## config.mk

```make
export PLATFORM = asap7
export DESIGN_NAME = lcp_cmd_dispatcher
export DESIGN_NICKNAME = d
export VERILOG_FILES = /design/src/rtl/lcp_cmd_dispatcher.sv
export SDC_FILE = /design/constraint.sdc
export NUM_CORES = 1
export LEC_CHECK = 0
export ABC_AREA = 1
export BUFFER_PORTS_ARGS = -buffer_cell BUFx2_ASAP7_75t_R
export CAP_MARGIN = 10
export CORE_AREA = 0.8 0.8 21.6 21.8
export CORNER = BC
export DETAILED_ROUTE_END_ITERATION = 7
export DIE_AREA = 0 0 22.4 22.6
export GPL_TIMING_DRIVEN = 0
export PLACE_DENSITY = 0.68
export SYNTH_ARGS = -nofsm -noshare
export SYNTH_HDL_FRONTEND = slang
export SYNTH_SLANG_ARGS = --single-unit
```

## constraint.sdc

```tcl
# times in ps, capacitances in fF
create_clock -name clk -period 380 [get_ports clk]
set_input_delay 38 -clock clk [delete_from_list [all_inputs] [get_ports clk]]
set_output_delay 38 -clock clk [all_outputs]
set_load 5 [all_outputs]
```

## src/rtl/lcp_cmd_dispatcher.sv

```systemverilog
// lcp_cmd_dispatcher: routes fetched instructions to NUM_UNITS execution units, tracks outstanding work, runs WAIT/HALT.
// Ports: clk, rst_n (async active-low); start pulse; instr_valid/instr_data/instr_ready fetch port;
// unit_cmd/unit_valid/unit_ready/unit_done per-unit command ports; busy, done pulse, error status.
// Define DISPATCH_PERF_EN to add the stall_cycles and instr_count outputs.
module lcp_cmd_dispatcher #(
    parameter int INSTR_W   = 128,
    parameter int NUM_UNITS = 4,
    parameter int MAX_OUT   = 4,
    parameter int CNT_W     = 8
) (
    input  logic                          clk,
    input  logic                          rst_n,
    input  logic                          start,
    input  logic                          instr_valid,
    input  logic [INSTR_W-1:0]            instr_data,
    output logic                          instr_ready,
    output logic [NUM_UNITS*INSTR_W-1:0]  unit_cmd,
    output logic [NUM_UNITS-1:0]          unit_valid,
    input  logic [NUM_UNITS-1:0]          unit_ready,
    input  logic [NUM_UNITS-1:0]          unit_done,
    output logic                          busy,
    output logic                          done,
    output logic                          error
`ifdef DISPATCH_PERF_EN
    ,
    output logic [31:0]                   stall_cycles,
    output logic [31:0]                   instr_count
`endif
);
    typedef enum logic [2:0] {IDLE, RUN, ISSUE, WAIT, DRAIN, DONE, ERROR} state_t;
    localparam logic [CNT_W-1:0] MAX_C = CNT_W'(MAX_OUT);
    state_t state_q, state_d;
    logic [INSTR_W-1:0] instr_q, instr_d;
    logic [CNT_W-1:0] cnt_q [NUM_UNITS];
    logic [CNT_W-1:0] cnt_d [NUM_UNITS];
    logic [7:0] op;
    logic [3:0] uq;
    logic [NUM_UNITS-1:0] mask, nz, hs;
    assign op   = instr_data[INSTR_W-1 -: 8];
    assign uq   = instr_q[INSTR_W-5 -: 4];
    assign mask = instr_q[INSTR_W-9 -: NUM_UNITS];
    assign instr_ready = state_q == RUN;
    assign busy  = state_q != IDLE;
    assign done  = state_q == DONE;
    assign error = state_q == ERROR;
    assign hs    = unit_valid & unit_ready;
    always_comb begin
        unit_valid = '0;
        unit_cmd   = '0;
        nz         = '0;
        for (int i = 0; i < NUM_UNITS; i++) begin
            nz[i] = cnt_q[i] != '0;
            // Back-pressure: a unit at its outstanding limit is simply not offered the command.
            unit_valid[i] = state_q == ISSUE && uq == 4'(i) && cnt_q[i] != MAX_C;
            unit_cmd[i*INSTR_W +: INSTR_W] = (state_q == ISSUE && uq == 4'(i)) ? instr_q : '0;
            // Done at zero is ignored; handshake and done together cancel out.
            cnt_d[i] = cnt_q[i] + CNT_W'(hs[i]) - CNT_W'(unit_done[i] && nz[i]);
        end
    end
    always_comb begin
        state_d = state_q;
        instr_d = instr_q;
        case (state_q)
            IDLE:  state_d = start ? RUN : IDLE;
            RUN: begin
                if (instr_valid) begin
                    instr_d = instr_data;
                    state_d = op == 8'h00 ? RUN :
                              (op[7:4] == 4'h1 && op[3:0] < 4'(NUM_UNITS)) ? ISSUE :
                              op == 8'hF0 ? WAIT :
                              op == 8'hFF ? DRAIN : ERROR;
                end
            end
            ISSUE: state_d = |hs ? RUN : ISSUE;
            WAIT:  state_d = |(mask & nz) ? WAIT : RUN;
            DRAIN: state_d = |nz ? DRAIN : DONE;
            DONE:  state_d = IDLE;
            ERROR: state_d = start ? RUN : ERROR;
            default: state_d = IDLE;
        endcase
    end
    always_ff @(posedge clk or negedge rst_n) begin
        if (!rst_n) begin
            state_q <= IDLE;
            instr_q <= '0;
            for (int i = 0; i < NUM_UNITS; i++) cnt_q[i] <= '0;
        end else begin
            state_q <= state_d;
            instr_q <= instr_d;
            for (int i = 0; i < NUM_UNITS; i++) cnt_q[i] <= cnt_d[i];
        end
    end
`ifdef DISPATCH_PERF_EN
    logic [31:0] stall_q, stall_d, icnt_q, icnt_d;
    logic clr, stall;
    always_comb begin
        clr     = state_q == IDLE && start;
        stall   = (state_q == ISSUE && unit_valid == '0) || state_q == WAIT;
        stall_d = clr ? '0 : (stall && stall_q != '1) ? stall_q + 32'd1 : stall_q;
        icnt_d  = clr ? '0 : (instr_ready && instr_valid && icnt_q != '1) ? icnt_q + 32'd1 : icnt_q;
    end
    always_ff @(posedge clk or negedge rst_n) begin
        if (!rst_n) begin
            stall_q <= '0;
            icnt_q  <= '0;
        end else begin
            stall_q <= stall_d;
            icnt_q  <= icnt_d;
        end
    end
    assign stall_cycles = stall_q;
    assign instr_count  = icnt_q;
`endif
endmodule
```

# Word-level counts from Yosys, hierarchy flattened
# Cells that the tools add are included.
# totals
register_bits,163
input_bits,140
output_inout_bits,520
elab_cells,74
# op_classes
add_sub_neg,8
order_cmp,1
eq_ne,17
muxes,15
bitwise_logic,2
reduce_logical,25
# ops
op,count
2-to-1 mux 128 bit,4
adder 8 x 1 -> 8 bit,4
!= test 8 x 3 -> 1 bit (second input constant),4
nonzero test 8 bit,4
subtractor 8 x 1 -> 8 bit,4
one-hot mux 3 bit (6 select lines),1
== test 8 bit (second input constant),2
2-to-1 mux 3 bit,5
logical AND 1 bit,13
OR reduction 4 bit,3
== test 3 bit (second input constant),3
bitwise AND 4 bit,2
== test 4 x 1 -> 1 bit (second input constant),2
== test 4 x 2 -> 1 bit (second input constant),2
logical NOT 8 bit,1
== test 3 x 2 -> 1 bit (second input constant),2
2-to-1 mux 2 bit,3
logical NOT 4 bit,1
less-than comparator 4 x 3 -> 1 bit (second input constant),1
== test 3 x 1 -> 1 bit (second input constant),1
logical NOT 3 bit,1
nonzero test 3 bit,1
2-to-1 mux 1 bit,2
!= test 2 bit (second input constant),1
AND reduction 2 bit,1

# Logic depth before layout (Yosys ltp)
# Gate-level depths: netlist (run 1).
# depth
word_depth,7
ltp_mapped,14
depth_no_buf,13

# Worst setup path after synthesis (run 1)
# Ideal clock, no wire load.
# synth_path
kind,register -> register
startpoint,register state_q[0]
endpoint,register cnt_q[14] (netlist bit)
setup_ps,14.7
arrival_time_ps,276.0
required_time_ps,365.3
slack_ps,89.3
path_stages_with_launch,13
n_path_buf,0
period_less_slack_ps,290.7
path_cell_list,DFFASRHQNx1 > INVx2 > NOR3x2 > NAND2x2 > NOR2x1 > AOI21x1 > OAI21x1 > INVx2 > FAx1 > INVx1 > AND3x1 > AO32x1 > XOR2x2
# synth_rtl
item,line_no,text
start: declaration,32,"state_t state_q, state_d;"
start signal: assignment,88,state_q <= state_d;
end: declaration,34,logic [CNT_W-1:0] cnt_q [NUM_UNITS];

# Final worst setup path (run 1)
# layout_path
startpoint,register state_q[2]
endpoint,output unit_cmd[78]
# layout_via
elab_chain_len,3
# layout_rtl
item,line_no,text
== test 3 x 2 -> 1 bit,55,unit_cmd[i*INSTR_W +: INSTR_W] = (state_q == ISSUE && uq == 4'(i)) ? instr_q : '0;
logical AND 1 bit,55,
2-to-1 mux 128 bit,55,
end: declaration,17,"output logic [NUM_UNITS*INSTR_W-1:0] unit_cmd,"
# Every way passes these cells.

==> flow_summary.ini, run 1 <==
[run_status]
status = completed

[critical_path]
startpoint = state_q[2]$_DFFE_PN0P_
path_depth = 7
crit_top_cell = BUFx2
cpMaxStageDelayCell = DFFASRHQNx1
r2r-start = state_q[1]$_DFFE_PN0P_
worstSetupEndpointType = output port
cp-start-kind = flop
r2r_end = cnt_q[22]$_DFF_PN0_
worst-path-buf-inv = 4
crit_type = reg2out
cp_top_family = buffers and inverters
worst-r2r-cell-count = 10
critical_path.max_fanout = 10
crit_chain = INVx2 > NOR3x2 > NAND2x2 > BUFx2 > BUFx2 > NOR2x1 > BUFx2
required_ps = 342
arrival_ps = 328
r2r_setup_slack_ps = 55
slowest_delay_ps = 59

[power_and_ir_drop]
ir_worst_vdd_mv = 4.89
p_int_mw = 2.34
pwr-share-clk = 0.153
total_power_mw = 4.06
p_seq_frac = 0.398
netSwitchingFraction = 0.424
leakage_nw = 137
p_sw_mw = 1.72
combPwrFrac = 0.450
p_per_area_nw_per_um2 = 16300

[timing]
fin_setup_tns_ps = 0
timing.final.crit_period_ps = 366
worst_pin_slew_ps = 165
hold_violations = 0
setup_viol = 0
maxSlewHeadroom = 0.483
whs_ps = 3.30
worst_slack_ps = 13.8
final_max_slew_viol_count = 0
min_period_over_period = 0.964
clock_skew_ps = 4.63
rsz0062_at_grt = no
fmax_ghz = 2.73

[placement]
dp_hpwl_um = 5240
dp_slack_ps = 59.0
routabilityCongestion = 0.620
io_buffers = 646

[grt]
grt_start_max_net_pins = 68
grt_pass1_vias = 15640
track_usage = 0.148
grt_pass1_wl_um = 9270
grt-ovfl-total = 0

[clock_network]
htree_levels = 4
cts.clk_slew.worst_paths_ps = 12
clock_latency_ps = 65
cts_buffers = 17
cts_tree = built
clock_path_buffers = 2
cts_root_buf = BUFx4
clock_sinks = 163
cts_resized = 0

[synth]
yosys-top-cells-area = DFFASRHQNx1 35%, NOR2x1 21%, AND2x2 6.9%, AO21x1 6.5%, AND3x1 6.4%
synth_flop_cell = DFFASRHQNx1
synth.distinct_cells = 37
synthCells = 1489
synthesis.area_um2 = 175
ys_seq_area_frac = 0.353
synthDominantCellAreaShare = 0.353
synth_warnings = 1
yosysTopAreaCell = DFFASRHQNx1
syn_area_per_cell_um2 = 0.118
async_flop_share = 1.00
ys_seq_elements = 163

[finish]
layout-drive-gt1-share = 0.459
syn_to_final_growth_pct = 42.7
finalNetCount = 2604
antenna_cells = 0

[floorplan]
die_y_um = 22.6
start_util = 0.405
die-area_um2 = 506
die_w_um = 22.4
rows = 77
coreArea_um2 = 432
ioPinCount = 660

[drt]
drt_wl_total_um = 6450
ant_nets = 0
drt_pass1_iterations = 4
wl_m2_um = 2190
avgRoutedWirePerCell_um = 2.46
wl_m4_um = 861
drt_iter0_drc = 318
vias = 17422
via_per_inst = 6.63
wl_m3_um = 2980
drc = 0

[worst_hold_path]
hold_class = in2async

[run]
maxCapViolations = 0
synthesized netlist by cell type, types with 8 or more instances:
| library cell | number |
|---|---|
| NOR2x1 | 421 |
| INVx1 | 191 |
| DFFASRHQNx1 | 163 |
| AND2x2 | 138 |
| AO21x1 | 131 |
| AND3x1 | 129 |
| BUFx2 | 113 |
| NAND2x1 | 56 |
| XOR2x2 | 32 |
| OAI21x1 | 17 |
| AOI21x1 | 15 |
| XNOR2x2 | 14 |
| AND4x1 | 8 |
cells in the final DEF, fill, tap and decap left out, types with 32 or more instances in the layout:
cell and count:
BUFx2 890, NOR2x1 421, INVx1 191, DFFASRHQNx1 163
TIEHIx1 163, AND2x2 138, AO21x1 131, AND3x1 129
NAND2x1 56, XOR2x2 32
flip-flops by register name, summed over array words and instances, names as in the netlist:
| name | count |
|---|---|
| instr_q | 128 |
| cnt_q | 32 |
| state_q | 3 |
power groups by stage:
stage | logic (mW) | registers (mW) | clock network (mW)
3_3_place_gp | 1.75 | 1.62 | 0
6_report | 1.83 | 1.62 | 0.620
2_1_floorplan | 1.57 | 1.53 | 0
3_5_place_dp | 1.78 | 1.62 | 0
5_1_grt | 1.91 | 1.64 | 0.646
4_1_cts | 1.82 | 1.61 | 0.627
through the flow:
stage	instance area, um^2	utilization	cells
2_1_floorplan	183	-	1662
3_3_place_gp	234	0.542	2462
3_5_place_dp	235	0.544	2464
4_1_cts	250	0.578	2625
5_1_grt	250	0.578	2627
6_report	250	0.578	2627
metal layers:
layer  up-vias  global-route usage  part of all wire
M2        9030               0.331              0.34
M1        6287                   -                 -
M6           2                   0                 0
M3        1622               0.293              0.46
M7           -                   0           0.00016
M5           2              0.0509             0.064
M4         479              0.0515              0.13
kinds of logic after synthesis:
family | Yosys count | share of synthesized area
AOI/OAI and AO/OA | 181 | 0.0994
xor gates and xnor gates | 49 | 0.0451
adders and majority gates | 4 | 0.00466
buffers and inverters | 310 | 0.0968
DFF | 163 | 0.353
other | 2 | 0.000499
and+or+nand+nor | 780 | 0.401
final cells by class:
type	count	area (um^2)
well taps	154	4.49
clock buffers	26	4.91
fillers	2544	182
repair buffers	779	57.3
clock inverters	6	0.467
plain buffers	113	8.24
flip-flops and latches	163	61.8
multi-input cells	1014	96.3
tie cells	175	7.65
inverters	197	8.72
how the worst max path moves through the flow:
stage	endpoint
final	unit_cmd[78]
after global routing	unit_cmd[78]
after CTS	unit_cmd[78]
after detailed placement	cnt_q[22]$_DFF_PN0_
after global placement	cnt_q[22]$_DFF_PN0_
after floorplan	cnt_q[14]$_DFF_PN0_
worst reg2reg max path, stage by stage, from the launching register on:
cell,delay (ps)
DFFASRHQNx1,64
INVx3,17
NAND3x2,25
NOR3x2,32
NAND3x1,39
XNOR2x2,32
AND2x2,18
FAx1,24
INVx1,13
AO32x1,23
XOR2x2,24
timing repair:
action,in CTS,in global routing
hold endpoints to repair,155,1
endpoints found under the setup margin,0,1
setup buffers,0,1
hold buffers,129,1
(Power assumes the default switching activity.)
==> inputs of run 2 (changes only) <==
--- a/config.mk
+++ b/config.mk
@@ -14,6 +14,7 @@
 export DIE_AREA = 0 0 22.4 22.6
 export GPL_TIMING_DRIVEN = 0
 export PLACE_DENSITY = 0.68
+export SETUP_SLACK_MARGIN = 40.0
 export SYNTH_ARGS = -nofsm -noshare
 export SYNTH_HDL_FRONTEND = slang
 export SYNTH_SLANG_ARGS = --single-unit
==> run 2 against run 1 <==
Against the previous run: flip-flop and latch count unchanged; die area unchanged; largest cell class unchanged; combinational power about the same; setup slack better by 38 ps; total power rose by 0.27%; highest routed layer is now M6.
==> flow_summary.ini, run 2 (synthesis results as in run 1) <==
[run_status]
status = completed

[grt]
grt_pass1_vias = 15690
track_usage = 0.148
grt-ovfl-total = 0
grt_pass1_wl_um = 9290
grt_start_max_net_pins = 68

[run]
maxCapViolations = 0

[timing]
clock_skew_ps = 4.09
fmax_ghz = 3.05
worst_slack_ps = 52.0
fin_setup_tns_ps = 0
min_period_over_period = 0.863
final_max_slew_viol_count = 0
hold_violations = 0
whs_ps = 3.89
timing.final.crit_period_ps = 328
maxSlewHeadroom = 0.516
rsz0062_at_grt = no
worst_pin_slew_ps = 155
setup_viol = 0

[floorplan]
die_w_um = 22.4
die-area_um2 = 506
die_y_um = 22.6
start_util = 0.405
coreArea_um2 = 432
ioPinCount = 660
rows = 77

[drt]
drt_pass1_iterations = 4
via_per_inst = 6.60
wl_m4_um = 856
drc = 0
avgRoutedWirePerCell_um = 2.46
wl_m3_um = 2990
wl_m2_um = 2210
ant_nets = 0
drt_iter0_drc = 329
drt_wl_total_um = 6470
vias = 17396

[finish]
antenna_cells = 0
finalNetCount = 2611
top_regs = instr_q x128, cnt_q x32, state_q x3
regMostFlops = instr_q
layout_common_cells = 883 x BUFx2, 421 x NOR2x1, 191 x INVx1
num-fill-cells = 2535
final_common_cell = BUFx2
largest_reg_flops = 128
layout-drive-gt1-share = 0.460
syn_to_final_growth_pct = 43.2

[power_and_ir_drop]
ir_worst_vdd_mv = 4.90
p_seq_frac = 0.395
pwr-share-clk = 0.152
p_per_area_nw_per_um2 = 16200
netSwitchingFraction = 0.423
p_sw_mw = 1.72
p_int_mw = 2.35
leakage_nw = 138
combPwrFrac = 0.453

[placement]
io_buffers = 646
routabilityCongestion = 0.620
dp_slack_ps = 59.0
dp_hpwl_um = 5240

[critical_path]
required_ps = 342
cp-start-kind = flop
worstSetupEndpointType = output port
crit_type = reg2out
arrival_ps = 290
critical_path.max_fanout = 10

[clock_network]
cts_root_buf = BUFx4
cts_buffers = 17
clock_latency_ps = 64
htree_levels = 4
clock_sinks = 163
cts.clk_slew.worst_paths_ps = 13
cts_tree = built
clock_path_buffers = 2

[worst_hold_path]
hold_class = in2reg
[run 2: changes by cell type in the layout (fill, tap and decap cells not counted), sizes merged]
cell and delta:
BUF +7
[run 2: per-layer routing]
metal,part of all wire,vias to the layer above,track usage
M1,-,6302,-
M2,0.34,9083,0.333
M3,0.46,1536,0.293
M4,0.13,473,0.0512
M5,0.064,2,0.0509
M6,0.00046,0,0
M7,0,-,0
[run 2: power groups by stage]
stage                     Clock [mW]  Combinational (mW)  Sequential, mW
after floorplan                    0                1.57            1.53
after global placement             0                1.75            1.62
after detailed placement           0                1.78            1.62
after CTS                      0.627                1.83            1.60
after global routing           0.645                1.93            1.63
final                          0.620                1.84            1.61
[run 2: worst paths after layout]
kind                                               start  depth (start not counted)                  endpoint  slack [ps]
worst max-delay path              state_q[0]$_DFFE_PN0P_                          7              unit_cmd[78]          52
worst min-delay path                     instr_data[122]                          3  instr_q[122]$_DFFE_PN0P_           4
worst max register to register    state_q[0]$_DFFE_PN0P_                         11       cnt_q[22]$_DFF_PN0_          60
worst min register to register  instr_q[122]$_DFFE_PN0P_                          2  instr_q[122]$_DFFE_PN0P_          52
max in group asynchronous                          rst_n                          3   instr_q[90]$_DFFE_PN0P_         319
min in group asynchronous                          rst_n                          3   instr_q[37]$_DFFE_PN0P_           4
[run 2: critical path, cell delays in order, from the launching register on]
cell and delay (ps):
DFFASRHQNx1 54, INVx2 20, NOR3x2 23, NAND2x2 17
BUFx2 33, BUFx3 30, NOR2x1 14, BUFx2 23
[run 2: area by class of cell]
| class | count | area (um^2) | area share |
|---|---|---|---|
| clock buffers | 26 | 4.91 | 0.0196 |
| plain buffers | 113 | 8.34 | 0.0333 |
| well taps | 154 | 4.49 | 0.0179 |
| repair buffers | 786 | 58.1 | 0.232 |
| flip-flops and latches | 163 | 61.8 | 0.246 |
| multi-input cells | 1014 | 96.3 | 0.384 |
| tie cells | 175 | 7.65 | 0.0305 |
| clock inverters | 6 | 0.467 | 0.00186 |
| inverters | 197 | 8.72 | 0.0348 |
[run 2: metrics by stage]
| stage | area, um^2 | power [mW] | utilization | instances |
|---|---|---|---|---|
| 5_1_grt | 251 | 4.20 | 0.580 | 2634 |
| 2_1_floorplan | 183 | 3.09 | - | 1662 |
| 4_1_cts | 250 | 4.06 | 0.580 | 2632 |
| 6_report | 251 | 4.07 | 0.580 | 2634 |
| 3_3_place_gp | 234 | 3.37 | 0.542 | 2462 |
| 3_5_place_dp | 235 | 3.40 | 0.544 | 2464 |
[run 2: what timing repair did]
action / in CTS / in global routing
hold endpoints to repair: 155 / 1
cloned: 0 / 0
setup endpoints to repair: 210 / 199
pin swaps: 4 / 1
resized for setup: 5 / 2
hold buffers: 129 / 1
setup buffers: 7 / 1
==> inputs of run 3 (changes only) <==
--- a/config.mk
+++ b/config.mk
@@ -6,6 +6,7 @@
 export NUM_CORES = 1
 export LEC_CHECK = 0
 export ABC_AREA = 1
+export ABC_CLOCK_PERIOD_IN_PS = 380
 export BUFFER_PORTS_ARGS = -buffer_cell BUFx2_ASAP7_75t_R
 export CAP_MARGIN = 10
 export CORE_AREA = 0.8 0.8 21.6 21.8
@@ -13,7 +14,7 @@
 export DETAILED_ROUTE_END_ITERATION = 7
 export DIE_AREA = 0 0 22.4 22.6
 export GPL_TIMING_DRIVEN = 0
-export PLACE_DENSITY = 0.68
+export PLACE_DENSITY_LB_ADDON = 0.15
 export SETUP_SLACK_MARGIN = 40.0
 export SYNTH_ARGS = -nofsm -noshare
 export SYNTH_HDL_FRONTEND = slang
==> run 3 against run 2 <==
Against the previous run: critical path depth unchanged; count of clock-buffer cells in the layout fell by 3; utilization increased by 0.19 points; sequential share of layout area down 0.081 points; cell area grew 0.33%; total power is 0.15% lower; global-route usage is 0.076 points lower; critical path type unchanged; largest power group unchanged; highest routed layer is now M7.
==> flow_summary.ini, run 3 (synthesis results as in run 1) <==
[clock_network]
clock_sinks = 163
cts_root_buf = BUFx4
clock_latency_ps = 65
cts.clk_slew.worst_paths_ps = 13
cts_tree = built
htree_levels = 4
cts_buffers = 17
clock_path_buffers = 2

[timing]
worst_pin_slew_ps = 179
min_period_over_period = 0.851
final_max_slew_viol_count = 0
timing.final.crit_period_ps = 323
setup_viol = 0
maxSlewHeadroom = 0.441
fin_setup_tns_ps = 0
fmax_ghz = 3.09
clock_skew_ps = 4.51
hold_violations = 0
whs_ps = 4.52
rsz0062_at_grt = no

[drt]
drc = 0
ant_nets = 0
drt_pass1_iterations = 4
drt_iter0_drc = 293
drt_wl_total_um = 6400
avgRoutedWirePerCell_um = 2.42
via_per_inst = 6.49
vias = 17162

[floorplan]
die_y_um = 22.6
start_util = 0.405
die-area_um2 = 506
rows = 77
ioPinCount = 660
coreArea_um2 = 432
die_w_um = 22.4

[critical_path]
arrival_ps = 285
r2r-start = state_q[0]$_DFFE_PN0P_
crit_type = reg2out
startpoint = state_q[1]$_DFFE_PN0P_
worstSetupEndpointType = output port
worst-r2r-cell-count = 11
cp-start-kind = flop
required_ps = 342
critical_path.max_fanout = 10

[placement]
routabilityCongestion = 0.609
dp_hpwl_um = 5190
place_area_um2 = 235
io_buffers = 646

[finish]
regMostFlops = instr_q
num-fill-cells = 2563
final_common_cell = BUFx2
antenna_cells = 0
layout_common_cells = 883 x BUFx2, 421 x NOR2x1, 191 x INVx1
design_area_um2 = 252
top_regs = instr_q x128, cnt_q x32, state_q x3
syn_to_final_growth_pct = 43.6
layout-drive-gt1-share = 0.463
seq_area_um2 = 61.8
multi_input_area_um2 = 96.4
largest_reg_flops = 128
finalNetCount = 2621

[grt]
grt-ovfl-total = 0
grt_pass1_vias = 15604
track_usage = 0.148
grt_start_max_net_pins = 67
grt_pass1_wl_um = 9250

[run_status]
status = completed

[worst_hold_path]
hold_start = instr_data[124]
holdPathStages = 4
hold_class = in2reg

[power_and_ir_drop]
ir_worst_vdd_mv = 4.45
p_per_area_nw_per_um2 = 16200
leakage_nw = 139

[run]
maxCapViolations = 0
[run 3: changes by cell type in the layout (fill, tap and decap cells not counted)]
| cell | delta |
|---|---|
| INVx3 | -1 |
| INVx5 | +4 |
| NAND2x2 | +1 |
| BUFx3 | +9 |
| NAND2x1 | -1 |
| BUFx8 | -2 |
[run 3: final cells by class]
cell class	count	area share
repair buffers	796	0.234
clock inverters	9	0.00319
clock buffers	23	0.0178
plain buffers	113	0.0333
tie cells	175	0.0304
flip-flops and latches	163	0.246
inverters	197	0.0347
multi-input cells	1014	0.383
well taps	154	0.0178
[run 3: final timing paths]
| path | end | slack (ps) |
|---|---|---|
| worst max register to register | cnt_q[22]$_DFF_PN0_ | 64 |
| worst min register to register | cnt_q[0]$_DFF_PN0_ | 54 |
| worst min-delay path | instr_q[124]$_DFFE_PN0P_ | 5 |
| worst max-delay path | instr_ready | 57 |
| min in group asynchronous | instr_q[62]$_DFFE_PN0P_ | 10 |
| max in group asynchronous | instr_q[126]$_DFFE_PN0P_ | 275 |
[run 3: timing repair]
action / CTS / global route
pin swaps: 3 / 3
setup buffers: 6 / 9
hold endpoints to repair: 167 / 2
endpoints found under the setup margin: 210 / 169
hold buffers: 131 / 2
resized for setup: 7 / 3
[run 3: layer usage]
| layer | vias to the layer above | GRT usage | routed length (um) |
|---|---|---|---|
| M7 | - | 0 | 1 |
| M6 | 2 | 0 | 0 |
| M5 | 4 | 0.0560 | 447 |
| M4 | 470 | 0.0601 | 826 |
| M3 | 1422 | 0.291 | 2950 |
| M2 | 8942 | 0.319 | 2170 |
| M1 | 6322 | - | - |
[run 3: per-stage QoR]
stage	power (mW)	setup WS, ps	std cells	util
floorplan	3.09	89.3	1662	-
global placement	3.37	62.2	2462	0.542
finish	4.07	56.8	2644	0.582
CTS	4.06	38.4	2633	0.580
detailed placement	3.39	59.3	2464	0.544
global route	4.20	42.8	2644	0.582
[run 3: worst max-delay path, cell delays in order, from the launching register on]
cell	delay, ps
DFFASRHQNx1	51
BUFx6f	18
BUFx3	15
AND3x1	17
BUFx2	23
BUFx2	32
BUFx2	34
BUFx2	26
[run 3: report_power, final]
group          internal [mW]  leakage, nW  switching [mW]
clock network          0.344         4.84           0.268
registers               1.08         18.6           0.520
logic                  0.913          116           0.939
total                   2.34          139            1.73
